### config.mk
export PLATFORM = asap7
export DESIGN_NAME = interval_timer_ctrl
export DESIGN_NICKNAME = d
export VERILOG_FILES = /design/src/rtl/interval_timer_ctrl.sv
export SDC_FILE = /design/constraint.sdc
export NUM_CORES = 1
export LEC_CHECK = 0
export BUFFER_PORTS_ARGS = -buffer_cell BUFx2_ASAP7_75t_R
export CORE_ASPECT_RATIO = 0.8
export CORE_UTILIZATION = 35
export CORNER = TC
export DETAILED_ROUTE_END_ITERATION = 10
export RECOVER_POWER = 100
export SYNTH_ARGS = -nofsm -noshare
export SYNTH_HDL_FRONTEND = slang
export SYNTH_SLANG_ARGS = --single-unit
### constraint.sdc
# times in ps, capacitances in fF
create_clock -name clk -period 243 [get_ports clk]
set_input_delay 0 -clock clk [delete_from_list [all_inputs] [get_ports clk]]
set_output_delay 0 -clock clk [all_outputs]
set_load 2 [all_outputs]
### src/rtl/interval_timer_ctrl.sv
// ---------------------------------------------------------------------------
// interval_timer_ctrl
//
// Purpose:
//   Programmable interval timer with a valid/ready configuration port.
//   A latched terminal count (period) and mode (periodic / one-shot) control
//   a counter that runs from 0 up to period inclusive. One period therefore
//   lasts period+1 cycles. At the end of each period the block pulses
//   expire, sets the sticky irq flag, and flags overrun if the previous irq
//   has not yet been acknowledged.
//
// Ports:
//   clk          - single clock, all state changes on its rising edge
//   rst          - synchronous, active-high reset
//   cfg_valid    - configuration offer valid
//   cfg_ready    - configuration can be accepted (IDLE and not in reset)
//   cfg_period   - terminal count, WIDTH bits
//   cfg_periodic - 1 = periodic, 0 = one-shot
//   start        - run request (ignored while running)
//   stop         - abort request (wins over start, suppresses expire)
//   busy         - high while the timer is running
//   count        - current counter value
//   expire       - registered one-cycle pulse per completed period
//   irq          - sticky expiry flag, cleared by irq_ack
//   irq_ack      - clears irq and overrun
//   overrun      - sticky flag: an expiry happened while irq was pending
// ---------------------------------------------------------------------------
module interval_timer_ctrl #(
  parameter int WIDTH = 4
) (
  input  logic             clk,
  input  logic             rst,
  input  logic             cfg_valid,
  output logic             cfg_ready,
  input  logic [WIDTH-1:0] cfg_period,
  input  logic             cfg_periodic,
  input  logic             start,
  input  logic             stop,
  output logic             busy,
  output logic [WIDTH-1:0] count,
  output logic             expire,
  output logic             irq,
  input  logic             irq_ack,
  output logic             overrun
);

  typedef enum logic {
    IDLE = 1'b0,
    RUN  = 1'b1
  } state_t;

  state_t           state;
  logic [WIDTH-1:0] period_q;
  logic             periodic_q;
  logic             term;

  // The configuration port only opens while idle and out of reset, so a
  // running period can never be disturbed by a new offer.
  assign cfg_ready = (state == IDLE) && !rst;
  assign busy      = (state == RUN);

  // End of a period this cycle. A stop in the same cycle cancels it, so an
  // aborted run never produces an expire.
  assign term = (state == RUN) && !stop && (count == period_q);

  // Timer FSM with all registered outputs. The counter runs 0..period_q and
  // returns to 0 on the terminal cycle rather than overflowing, which makes
  // period_q = all-ones behave exactly like any other period. irq/overrun
  // give priority to a new expiry over an acknowledge: an expiry that
  // coincides with irq_ack leaves irq set and overrun untouched.
  always_ff @(posedge clk) begin
    if (rst) begin
      state      <= IDLE;
      count      <= '0;
      expire     <= 1'b0;
      irq        <= 1'b0;
      overrun    <= 1'b0;
      period_q   <= '1;
      periodic_q <= 1'b0;
    end else begin
      expire <= term;

      case (state)
        IDLE: begin
          count <= '0;
          if (cfg_valid && cfg_ready) begin
            period_q   <= cfg_period;
            periodic_q <= cfg_periodic;
          end
          if (start && !stop) begin
            state <= RUN;
          end
        end

        RUN: begin
          if (stop) begin
            state <= IDLE;
            count <= '0;
          end else if (term) begin
            count <= '0;
            if (!periodic_q) begin
              state <= IDLE;
            end
          end else begin
            count <= count + 1'b1;
          end
        end

        default: begin
          state <= IDLE;
          count <= '0;
        end
      endcase

      if (term) begin
        irq <= 1'b1;
        if (irq && !irq_ack) begin
          overrun <= 1'b1;
        end
      end else if (irq_ack) begin
        irq     <= 1'b0;
        overrun <= 1'b0;
      end
    end
  end

  // The counter never runs past the latched terminal count.
  count_in_range: assert property (
    @(posedge clk) disable iff (rst) count <= period_q
  );

  // While running (and not aborted) the counter either steps by one or
  // returns to 0, and it returns to 0 exactly when expire fires.
  count_steps: assert property (
    @(posedge clk) disable iff (rst)
      (busy && !stop) |=> (expire ? (count == '0)
                                  : (count == WIDTH'($past(count) + 1'b1)))
  );

  // Back-to-back expire pulses are only possible with a zero period.
  expire_spacing: assert property (
    @(posedge clk) disable iff (rst)
      expire |=> (!expire || (period_q == '0))
  );

endmodule

# Word level (Yosys, flattened, before mapping)
# Cells that the tools add are included.
dict set report word_totals {
  reg_bits 13
  inputBits 11
  output_inout_bits 9
  word_cells 35
}
dict set report op_classes {
  n_addsub 1
  eq_ne 2
  muxes 12
  bitwise 1
  reduce_logical 12
}
# cell count
set op_table {}
lappend op_table {{2-to-1 mux 1 bit} 8}
lappend op_table {{2-to-1 mux 4 bit} 2}
lappend op_table {{case mux 4 bit (2 select lines)} 1}
lappend op_table {{logical AND 1 bit} 6}
lappend op_table {{adder 4 x 1 -> 4 bit, second input constant} 1}
lappend op_table {{equality test 4 bit} 1}
lappend op_table {{AND reduction 2 bit} 2}
lappend op_table {{logical NOT 1 bit} 3}
lappend op_table {{inequality test 2 x 1 -> 1 bit, second input constant} 1}
lappend op_table {{case mux 1 bit (2 select lines)} 1}
lappend op_table {{nonzero test 2 bit} 1}
lappend op_table {{inverter 1 bit} 1}

# Longest topological paths before layout
# Gate-level depths: netlist of the first run.
dict set report logic_depth {
  word_depth 6
  ltp_mapped 4
  depth_no_buf 3
}

# Worst setup path after synthesis of the first run
# OpenSTA, ideal clock, no wires.
dict set report synth_timing {
  path_type {reg-to-reg}
  start {register count[0]}
  end {register state (netlist: busy)}
  setup_ps 6.3
  t_arrival_ps 185.9
  slack_ps 50.8
  stages_incl_launch_ff 5
  period_less_slack_ps 192.2
  path_cell_list {DFFHQNx1 XOR2x2 OR4x1 BUFx6f AO32x1}
}
dict set report synth_via {
  elab_chain_cells 5
}
# item line_no
set synth_lines {}
lappend synth_lines {{start: declaration} 40} ;# output logic [WIDTH-1:0] count,
lappend synth_lines {{start signal: assignment} 105} ;# count <= count + 1'b1;
lappend synth_lines {{start signal: assignment} 129} ;# @(posedge clk) disable iff (rst) count <= period_q
lappend synth_lines {{equality test 4 bit} 64} ;# assign term = (state == RUN) && !stop && (count == period_q);
lappend synth_lines {{logical AND 1 bit} 64}
lappend synth_lines {{2-to-1 mux 1 bit} 99} ;# end else if (term) begin
lappend synth_lines {{2-to-1 mux 1 bit} 96} ;# if (stop) begin
lappend synth_lines {{case mux 1 bit (2 select lines)} 83} ;# case (state)
lappend synth_lines {{end signal: assignment} 91} ;# state <= RUN;
lappend synth_lines {{end signal: assignment} 97} ;# state <= IDLE;
lappend synth_lines {{end signal: assignment} 102} ;# state <= IDLE;
lappend synth_lines {{end: declaration} 52} ;# state_t state;
# Every way passes these cells.
# A chain may end at the register's enable or synchronous reset.

# Final worst setup path of the first run
dict set report layout_timing {
  start {register count[0]}
  end {register irq}
}
dict set report layout_via {
  elab_chain_cells 3
}
# item line_no
set layout_lines {}
lappend layout_lines {{equality test 4 bit (*)} 64}
lappend layout_lines {{logical AND 1 bit (*)} 64}
lappend layout_lines {{2-to-1 mux 1 bit or nonzero test 2 bit (tied branches)} n/a}
lappend layout_lines {{end signal: assignment} 76} ;# irq <= 1'b0;
lappend layout_lines {{end signal: assignment} 116} ;# irq <= 1'b1;
lappend layout_lines {{end signal: assignment} 121} ;# irq <= 1'b0;
lappend layout_lines {{end: declaration} 42} ;# output logic irq,
# Every way passes the cells marked *; elsewhere a longest branch is shown, timed or not.

==> results of run 1 <==
==> repair_timing <==
| action | in CTS | in global routing |
|---|---|---|
| gates resized for setup | 0 | 0 |
| hold buffers | 11 | 0 |
| endpoints found under the setup margin | 0 | 0 |
| endpoints found under the hold margin | 9 | 0 |
==> metal layers <==
metal  routed length [um]  up-vias  share of wire, %
M1                      -      272                 -
M2                     65      327                45
M3                     55       32                38
M4                     14       15               9.7
M5                      9        0               6.2
M6                      0        0                 0
M7                      0        -                 0
==> power by group <==
part | total (W) | internal [W] | switching, W
clock | 0.0000372 | 0.0000167 | 0.0000205
combinational | 0.0000169 | 0.0000103 | 0.00000659
sequential | 0.0000675 | 0.0000654 | 0.00000210
==> through the flow <==
step,std cells,total power [W],hold slack [ps]
final,129,0.000122,1.49
after global routing,129,0.000125,0.352
after CTS,129,0.000122,0.838
after detailed placement,114,0.0000844,27.8
after global placement,114,0.0000843,27.0
after floorplan,65,0.0000800,10.2
==> worst register-to-register path: stages, from the launching register on <==
cell and delay, ps:
DFFHQNx1 71, XOR2x2 34, OR4x1 63, OAI22x1 21
BUFx2 23
==> cell type report <==
class	count	share of cell area, %
Clock buffer	4	2.48
Tap cell	32	7.94
Sequential cell	13	32.3
Timing Repair Buffer	30	18.6
Inverter	10	3.72
Multi-Input combinational cell	40	35.0
==> cell families after synthesis <==
kind of cell	Yosys count	share of synthesized area, %
XOR/XNOR	6	11.2
buffers and inverters	12	7.67
flip-flops	13	44.3
AND/OR/NAND/NOR	23	23.9
AO/OA/AOI/OAI	11	12.9
==> final timing paths <==
check                                       endpoint  depth (start not counted)
worst max-delay path                irq$_SDFFE_PP0P_                          4
worst min-delay path                 busy$_SDFF_PP0_                          3
worst max register to register      irq$_SDFFE_PP0P_                          4
worst min register to register  overrun$_SDFFE_PP0P_                          2
==> state kept, by name, summed over array words and instances, names as in the netlist <==
signal / flops
busy: 1
overrun: 1
count: 4
periodic_q: 1
expire: 1
irq: 1
period_q: 4
==> cell usage in the layout, fill, tap and decap left out <==
master	instances
OR3x1	3
XOR2x2	5
OAI21x1	1
AO32x1	1
NAND2x1	6
BUFx2	34
AND2x2	1
AND4x1	1
OR4x1	1
INVx1	10
OAI22x1	1
DFFHQNx1	13
AO21x1	7
AND3x1	4
OA211x2	1
OR2x2	5
NOR2x1	2
XNOR2x2	1
==> metrics.md, run 1 <==
| Metric | Value |
|---|---|
| Skew-Pair Late Insertion Delay | about 42 ps |
| Max-cap viol count | 0 |
| CP endpoint kind | flip-flop |
| Synth Cell Area | roughly 8.6 sq um |
| Total number of vias | 646 |
| Drt drc | 0 |
| CP max-delay cell | DFFHQNx1 |
| Post-CTS setup buffer count | 0 |
| Seq/Total Area, Yosys | 44.3% |
| Reg-to-reg setup timing slack | 20 ps |
| Vias in the first global route | roughly 600 |
| Slack of the critical path | a little over 20 ps |
| HP Class | primary input to flip-flop |
| Routed Wire Length | 145 um |
| Dpl cell area | approximately 11 sq um |
| Initial Util | between 30% and 40% |
| P_leak | around 10 nW |
| Syn. warnings | 1 |
| CP Buf/Inv Count | 1 |
| Syn Area/Cell | around 0.13 sq um |
| Crit-path max FO | 8 |
| Worst EP required | ~270 ps |
| Final Skew | 2.70 ps |
| Clk slew on worst S/H paths | 24 ps |
| Area of the multi-input gates | 4.11 sq um |
| H-tree levels | 1 |
| Synth Instances | 65 |
| Final nets | about 110 |
| Synth cell types | 19 |
| Share of layout cells above drive strength 1 | 48.5% |
| Die area | between 40 and 50 sq um |
| Count leader, synth | DFFHQNx1 |
| Fraction of registers with async set/reset | 0% |
| CTS Buffer Depth | 2 |
| Num CTS Buffers | 3 |
| M3 Resource Use GR | 5.96% |
| Worst Path Arrival | about 250 ps |
| Top area cells in the synthesized netlist | DFFHQNx1 (44%), XOR2x2 (9.4%), AO21x1 (7.2%) |
| Total track usage | between 3 and 4% |
| Crit start category | flip-flop |
| Final setup fails | 0 |
| Largest stage delay, worst path | approximately 71 ps |
| Largest net degree at the start of global routing | 11 |
| Final Instance Area | 11.8 sq um |
| Final hold vios | 0 |
| RSZ-0062 raised after global routing | no |
| First-pass detailed-route iteration total | 2 |
| HP Start | start |
| I/O pins | 20 |
| Grt total ovfl | 0 |
| FF/Latch Area | ~3.8 sq um |
| DIE WIDTH | 7.53 um |
| CP Cell Sequence | XOR2x2 -> OR4x1 -> OAI22x1 -> BUFx2 |
| Setup TNS Final | 0 ps |
| Final core occ | between 40% and 50% |
| Synth top area share | approximately 44% |
| Status | finished clean |
| WS Path Type | flip-flop to flip-flop |
| Fillcell total | between 100 and 150 |
| Gpl congestion | between 0.4 and 0.5 |
| Pwr dens | 10300 nW/um^2 |
| Ant diodes | 0 |
| FP Rows | 16 |
| Root buf cell | BUFx2 |
| Most common flop cell mapped by yosys | DFFHQNx1 |
| ANT nets after route | 0 |
| Fin crit period | 223 ps |
| GRT M4 Usage | 2.94% |
| Synth Register Bits | 13 |
| Post-synth top cells | DFFHQNx1 (13), INVx1 (10), AO21x1 (7) |
| Initial detailed-routing violation count | 4 |
| Syn-to-layout area delta | 37.3% |
| Die Ht | approximately 6.4 um |
| Hpwl dp | about 110 um |
| GR M2 Demand/Resource | under 10% |
| CTS sink cnt | 13 |
| Slew Limit Fails | 0 |
| Critical path origin | count[0]$_SDFF_PP0_ |
| Net count after synthesis | between 70 and 80 |
| Average wire per cell in the routed design | 1.12 um |
| Worst-Margin Slew | roughly 90 ps |
| Yosys top cell by area | DFFHQNx1 |
| CTS tree | done |
| GRT busiest layer | M2 |
| CP delay by family, top | flip-flops |
| Fmax | 4490 MHz |
| Final period util | about nine tenths |
| Core area | ~24 sq um |
| Max transition margin | between 70% and 80% |
| Global-route wire length before repair | 241 um |
| R2r startpoint | count[0]$_SDFF_PP0_ |
| Pre-CTS setup slack | 33.3 ps |
| Via/cell ratio | ~5.0 |
| IO Port Bufs | 19 |
| Maximum vdd drop | 3.11 mV |
No activity file was read; power rests on OpenSTA's default activity.
==> inputs of run 2 (changes only) <==
Settings changed: CORE_ASPECT_RATIO 0.8 to not set, CORE_UTILIZATION 35 to 50, PLACE_DENSITY set to 0.78, SLEW_MARGIN set to 20.
==> run 2 against run 1 <==
Net effect: routed wire length shrank 1.4%; via count shrank 3.6%; global-route usage grew 1.4 points; largest power group unchanged.
==> metrics.md, run 2 (synthesis results as in run 1) <==
| Metric | Value |
|---|---|
| Status | finished clean |
| RSZ-0062 raised after global routing | no |
| Hold path depth | 3 (unchanged) |
| Crit start category | flip-flop |
| Max-cap viol count | 0 (unchanged) |
| Syn-to-layout area delta | 37.5% |
| Die area | 37.7 sq um (-22%) |
| FF-to-FF End | irq$_SDFFE_PP0P_ |
| Total track usage | 5.36% (+1.4 points) |
| Total number of vias | 623 (-3.6%) |
| FF-to-FF path depth | 4 (unchanged) |
| NetSw | 0.0000290 W (-0.71%) |
| WHS Endpoint | period_q[3]$_SDFFE_PP1P_ |
| Max transition margin | 72.0% (+0.11 points) |
| Hpwl dp | 108 um (-5.3%) |
| Fillcell total | 83 (-42%) |
| Clk slew on worst S/H paths | 24 ps (about the same) |
| Final nets | 110 (+0.92%) |
| Commonest cells after routing, fill and taps aside | BUFx2 (35), DFFHQNx1 (13), INVx1 (10) |
| Fmax | 4520 MHz (+0.72%) |
| H-tree levels | 1 (unchanged) |
| Final hold vios | 0 (unchanged) |
| Final Skew | 2.60 ps (-0.0975 ps) |
| Global-route wire length before repair | 240 um (-0.41%) |
| HP Start | rst |
| Largest stage delay, worst path | 71 ps (about the same) |
| Pwr dens | 10300 nW/um^2 (-0.12%) |
| Most common cell after layout, fill and taps aside | BUFx2 |
| Core area | 16.6 sq um (-29%) |
| Reg-to-reg setup timing slack | 22 ps (+2 ps) |
| Initial Util | 51.5% (+15 points) |
| CP Cell Sequence | XOR2x2 -> OR4x1 -> OAI22x1 -> BUFx2 |
| Share of layout cells above drive strength 1 | 49.0% (+0.53 points) |
| CP Buf/Inv Count | 1 (unchanged) |
| Sw frac | 23.8% (-0.17 points) |
| Slack of the critical path | 21.8 ps (+1.60 ps) |
| WS Path Type | flip-flop to flip-flop |
| Die Ht | 6.14 um (-4.4%) |
| IO Port Bufs | 19 (unchanged) |
| CTS tree | done |
| Initial detailed-routing violation count | 3 (-1) |
| First-pass detailed-route iteration total | 2 (unchanged) |
| Ant diodes | 0 (unchanged) |
| Maximum vdd drop | 3.06 mV (-1.7%) |
| I/O pins | 20 (unchanged) |
| Int Power | 0.0000926 W (+0.23%) |
| DIE WIDTH | 6.14 um (-18%) |
| Num CTS Buffers | 3 (unchanged) |
| Worst-Margin Slew | 89.6 ps (-0.338 ps) |
| Worst EP required | 274 ps (about the same) |
| Largest regs | count: 4 flops, period_q: 4 flops |
| CTS sink cnt | 13 (unchanged) |
| Largest net degree at the start of global routing | 11 (unchanged) |
| Post-CTS setup buffer count | 0 (unchanged) |
| Fin Hold WS | 4.22 ps (+2.73 ps) |
| Logic gate share of total power | 14.2% (+0.3 points) |
| CP endpoint kind | flip-flop |
| Average wire per cell in the routed design | 1.12 um (-0.61%) |
| Worst Path Arrival | 252 ps (-2 ps) |
| CTS Buffer Depth | 2 (unchanged) |
| Pre-CTS setup slack | 34.3 ps (+1.03 ps) |
| Final period util | 91.0% (-0.66 points) |
| CP max-delay cell | DFFHQNx1 |
| Final setup fails | 0 (unchanged) |
| PnR Total Power | 0.000122 W (about the same) |
| Crit-path max FO | 8 (unchanged) |
| Root buf cell | BUFx2 |
| Routed Wire Length | 143 um (-1.4%) |
| Vias in the first global route | 647 (+8.4%) |
| Gpl congestion | 0.490 (+2.4%) |
| Flop pwr share | 55.5% (about the same) |
| ANT nets after route | 0 (unchanged) |
| P_leak | 10.3 nW (+0.67%) |
| Slew Limit Fails | 0 (unchanged) |
| Clock network power share | 30.3% (-0.3 points) |
| Via/cell ratio | 4.87 (-2.8%) |
| CP delay by family, top | flip-flops |
| FP Rows | 15 (-1) |
| Setup TNS Final | 0 ps (unchanged) |
| Fin crit period | 221 ps (-1.60 ps) |
| HP Class | primary input to flip-flop |
| Drt drc | 0 (unchanged) |
| Skew-Pair Late Insertion Delay | 41 ps (about the same) |
| Grt total ovfl | 0 (unchanged) |
| R2r startpoint | count[0]$_SDFF_PP0_ |
==> run 2: changes by cell type in the layout (fill, tap and decap cells not counted) <==
cell,change
BUFx2,+1
==> run 2: per-layer routing <==
layer	global-route usage (%)	vias to the layer above	wire length, um
M7	0	-	0
M6	0	0	0
M5	4.00	0	12
M4	3.66	15	17
M3	9.71	35	63
M2	9.44	299	49
M1	-	274	-
==> run 2: cell type report <==
type                            instances  area (sq um)  area share (%)
Inverter                               10         0.437            3.72
Clock buffer                            4         0.292            2.48
Tap cell                               30         0.875            7.43
Multi-Input combinational cell         40          4.11            34.9
Sequential cell                        13          3.79            32.2
Timing Repair Buffer                   31          2.26            19.2
==> run 2: power by group through the flow <==
| stage | Combinational (W) | Clock (W) | Sequential (W) |
|---|---|---|---|
| global route | 0.0000179 | 0.0000394 | 0.0000676 |
| CTS | 0.0000169 | 0.0000372 | 0.0000675 |
| finish | 0.0000172 | 0.0000368 | 0.0000675 |
| global placement | 0.0000141 | 0 | 0.0000701 |
| floorplan | 0.0000101 | 0 | 0.0000699 |
| detailed placement | 0.0000142 | 0 | 0.0000701 |
==> run 2: how the worst max path moves through the flow <==
stage                             endpoint                start  depth (start not counted)  slack [ps]
after floorplan            busy$_SDFF_PP0_  count[0]$_SDFF_PP0_                          4          51
after global placement     busy$_SDFF_PP0_  count[0]$_SDFF_PP0_                          3          39
after detailed placement   busy$_SDFF_PP0_  count[0]$_SDFF_PP0_                          3          34
after CTS                 irq$_SDFFE_PP0P_  count[0]$_SDFF_PP0_                          4          23
after global routing      irq$_SDFFE_PP0P_  count[0]$_SDFF_PP0_                          4          16
final                     irq$_SDFFE_PP0P_  count[0]$_SDFF_PP0_                          4          22
==> run 2: worst min-delay path, delay by kind of cell <==
family                 cells  cell delay (ps)
buffers and inverters      2               40
AO/OA/AOI/OAI              1               21
==> run 2: repair_timing <==
action,CTS,global route
endpoints found under the setup margin,0,0
endpoints found under the hold margin,9,1
hold buffers,11,1
gates resized for setup,0,0
==> run 2: metrics by stage <==
step | util [%] | area (sq um) | std cells
global placement | 63.8 | 10.6 | 112
floorplan | - | 8.56 | 65
global route | 70.8 | 11.8 | 128
CTS | 70.4 | 11.7 | 127
finish | 70.8 | 11.8 | 128
detailed placement | 63.8 | 10.6 | 112
==> inputs of run 3 (changes only) <==
Clock period 243 ps to 235 ps, I/O delays scaled along.
==> run 3 against run 2 <==
Net effect: cell area rose by 0.62%; hold slack got worse by 0.097 ps; setup slack got worse by 1.1 ps; critical path type unchanged; largest cell class unchanged; largest power group unchanged.
==> metrics.md, run 3 (synthesis results as in run 1) <==
| Metric | Value |
|---|---|
| Worst Path Arrival | 246 ps (-6 ps) |
| Clk slew on worst S/H paths | 25 ps (about the same) |
| CTS tree | done |
| Hpwl dp | 112 um (+3.2%) |
| Root buf cell | BUFx2 |
| Largest net degree at the start of global routing | 11 (unchanged) |
| Fmax | 4670 MHz (+3.2%) |
| I/O pins | 20 (unchanged) |
| Initial Util | 51.5% (unchanged) |
| Dpl cell area | 10.7 sq um (+0.82%) |
| IO Port Bufs | 19 (unchanged) |
| CTS Buffer Depth | 2 (unchanged) |
| Status | finished clean |
| Fin crit period | 214 ps (-6.93 ps) |
| Final hold vios | 0 (unchanged) |
| Final cell count without fillers | 129 (+0.78%) |
| Gpl congestion | 0.490 (about the same) |
| Syn-to-layout area delta | 38.3% |
| RSZ-0062 raised after global routing | no |
| Slack of the critical path | 20.8 ps (-1.07 ps) |
| Final Instance Area | 11.8 sq um (+0.62%) |
| Final nets | 111 (+0.91%) |
| Average wire per cell in the routed design | 1.17 um (+4.8%) |
| WS Path Type | flip-flop to flip-flop |
| Pwr dens | 10700 nW/um^2 (+3.2%) |
| Pre-CTS setup slack | 32.4 ps (-1.92 ps) |
| Initial detailed-routing violation count | 1 (-2) |
| Dpl cells | 113 (+0.89%) |
| Via/cell ratio | 4.96 (+1.9%) |
| HP Class | primary input to flip-flop |
| Ant diodes | 0 (unchanged) |
| PnR Total Power | 0.000126 W (+3.9%) |
| CTS sink cnt | 13 (unchanged) |
| Final Skew | 3.13 ps (+0.526 ps) |
| First-pass detailed-route iteration total | 2 (unchanged) |
| Drt drc | 0 (unchanged) |
| P_leak | 10.4 nW (+1.3%) |
| CP endpoint kind | flip-flop |
| Crit-path max FO | 8 (unchanged) |
| Worst-Margin Slew | 90.2 ps (+0.598 ps) |
| FF-to-FF path depth | 4 (unchanged) |
| Maximum vdd drop | 2.67 mV (-13%) |
| Fillcell total | 87 (+4.8%) |
| Core area | 16.6 sq um (unchanged) |
| Post-CTS setup buffer count | 0 (unchanged) |
| Setup TNS Final | 0 ps (unchanged) |
| DIE WIDTH | 6.14 um (unchanged) |
| Total number of vias | 640 (+2.7%) |
| Largest regs | count: 4 flops, period_q: 4 flops |
| H-tree levels | 1 (unchanged) |
| Final period util | 91.2% (+0.15 points) |
| Total track usage | 5.73% (+0.37 points) |
| Final setup fails | 0 (unchanged) |
| Global-route wire length before repair | 250 um (+4.2%) |
| Hold path depth | 3 (unchanged) |
| Most common cell after layout, fill and taps aside | BUFx2 |
| Commonest cells after routing, fill and taps aside | BUFx2 (36), DFFHQNx1 (13), INVx1 (10) |
| Die Ht | 6.14 um (unchanged) |
| ANT nets after route | 0 (unchanged) |
| Vias in the first global route | 666 (+2.9%) |
| Routed Wire Length | 151 um (+5.6%) |
| Worst EP required | 266 ps (-7 ps) |
| Die area | 37.7 sq um (unchanged) |
| Max transition margin | 71.8% (-0.19 points) |
| Share of layout cells above drive strength 1 | 49.5% (+0.52 points) |
| Max-cap viol count | 0 (unchanged) |
| FP Rows | 15 (unchanged) |
| Skew-Pair Late Insertion Delay | 42 ps (about the same) |
| Num CTS Buffers | 3 (unchanged) |
| Grt total ovfl | 0 (unchanged) |
| Slew Limit Fails | 0 (unchanged) |
| Crit start category | flip-flop |
## run 3: layout make-up
type | count | area [sq um] | area share (%)
multi-input cells | 40 | 4.11 | 34.7
flip-flops and latches | 13 | 3.79 | 32.0
repair buffers | 32 | 2.33 | 19.7
well taps | 30 | 0.875 | 7.39
inverters | 10 | 0.437 | 3.69
clock buffers | 4 | 0.292 | 2.46
## run 3: power breakdown
group	internal [W]	switching (W)	leakage [nW]
Sequential	0.0000676	0.00000208	2.86
Combinational	0.0000110	0.00000720	7.26
Clock	0.0000173	0.0000212	0.273
## run 3: metal layers
layer | wire length, um | GRT usage (%) | share of wire [%] | vias to the layer above
M7 | 0 | 0 | 0 | -
M3 | 68 | 10.2 | 45 | 33
M1 | - | - | - | 276
M6 | 0 | 0 | 0 | 0
M2 | 54 | 10.5 | 36 | 316
M5 | 13 | 4.85 | 8.6 | 0
M4 | 14 | 3.19 | 9.3 | 15
## run 3: repair_timing
action                                  in CTS  in global routing
hold buffers                                11                  1
endpoints found under the setup margin       0                  0
hold endpoints to repair                     9                  1
resized for setup                            0                  0
## run 3: through the flow
step           utilization [%]  hold slack [ps]
2_1_floorplan                -             10.2
3_3_place_gp              64.3             26.3
6_report                  71.2             4.12
4_1_cts                   70.9           0.0695
5_1_grt                   71.2             1.85
3_5_place_dp              64.3             25.9
## run 3: worst paths after layout
check	startpoint	end	slack [ps]
worst min register to register	overrun$_SDFFE_PP0P_	overrun$_SDFFE_PP0P_	70
worst min-delay path	cfg_periodic	periodic_q$_SDFFE_PP0P_	4
worst max-delay path	count[1]$_SDFF_PP0_	irq$_SDFFE_PP0P_	21
worst max register to register	count[1]$_SDFF_PP0_	irq$_SDFFE_PP0P_	21
## run 3: critical path, cell delays in order, from the launching register on
cell      delay, ps
DFFHQNx1         67
XOR2x2           33
OR4x1            60
OAI22x1          21
BUFx2            22
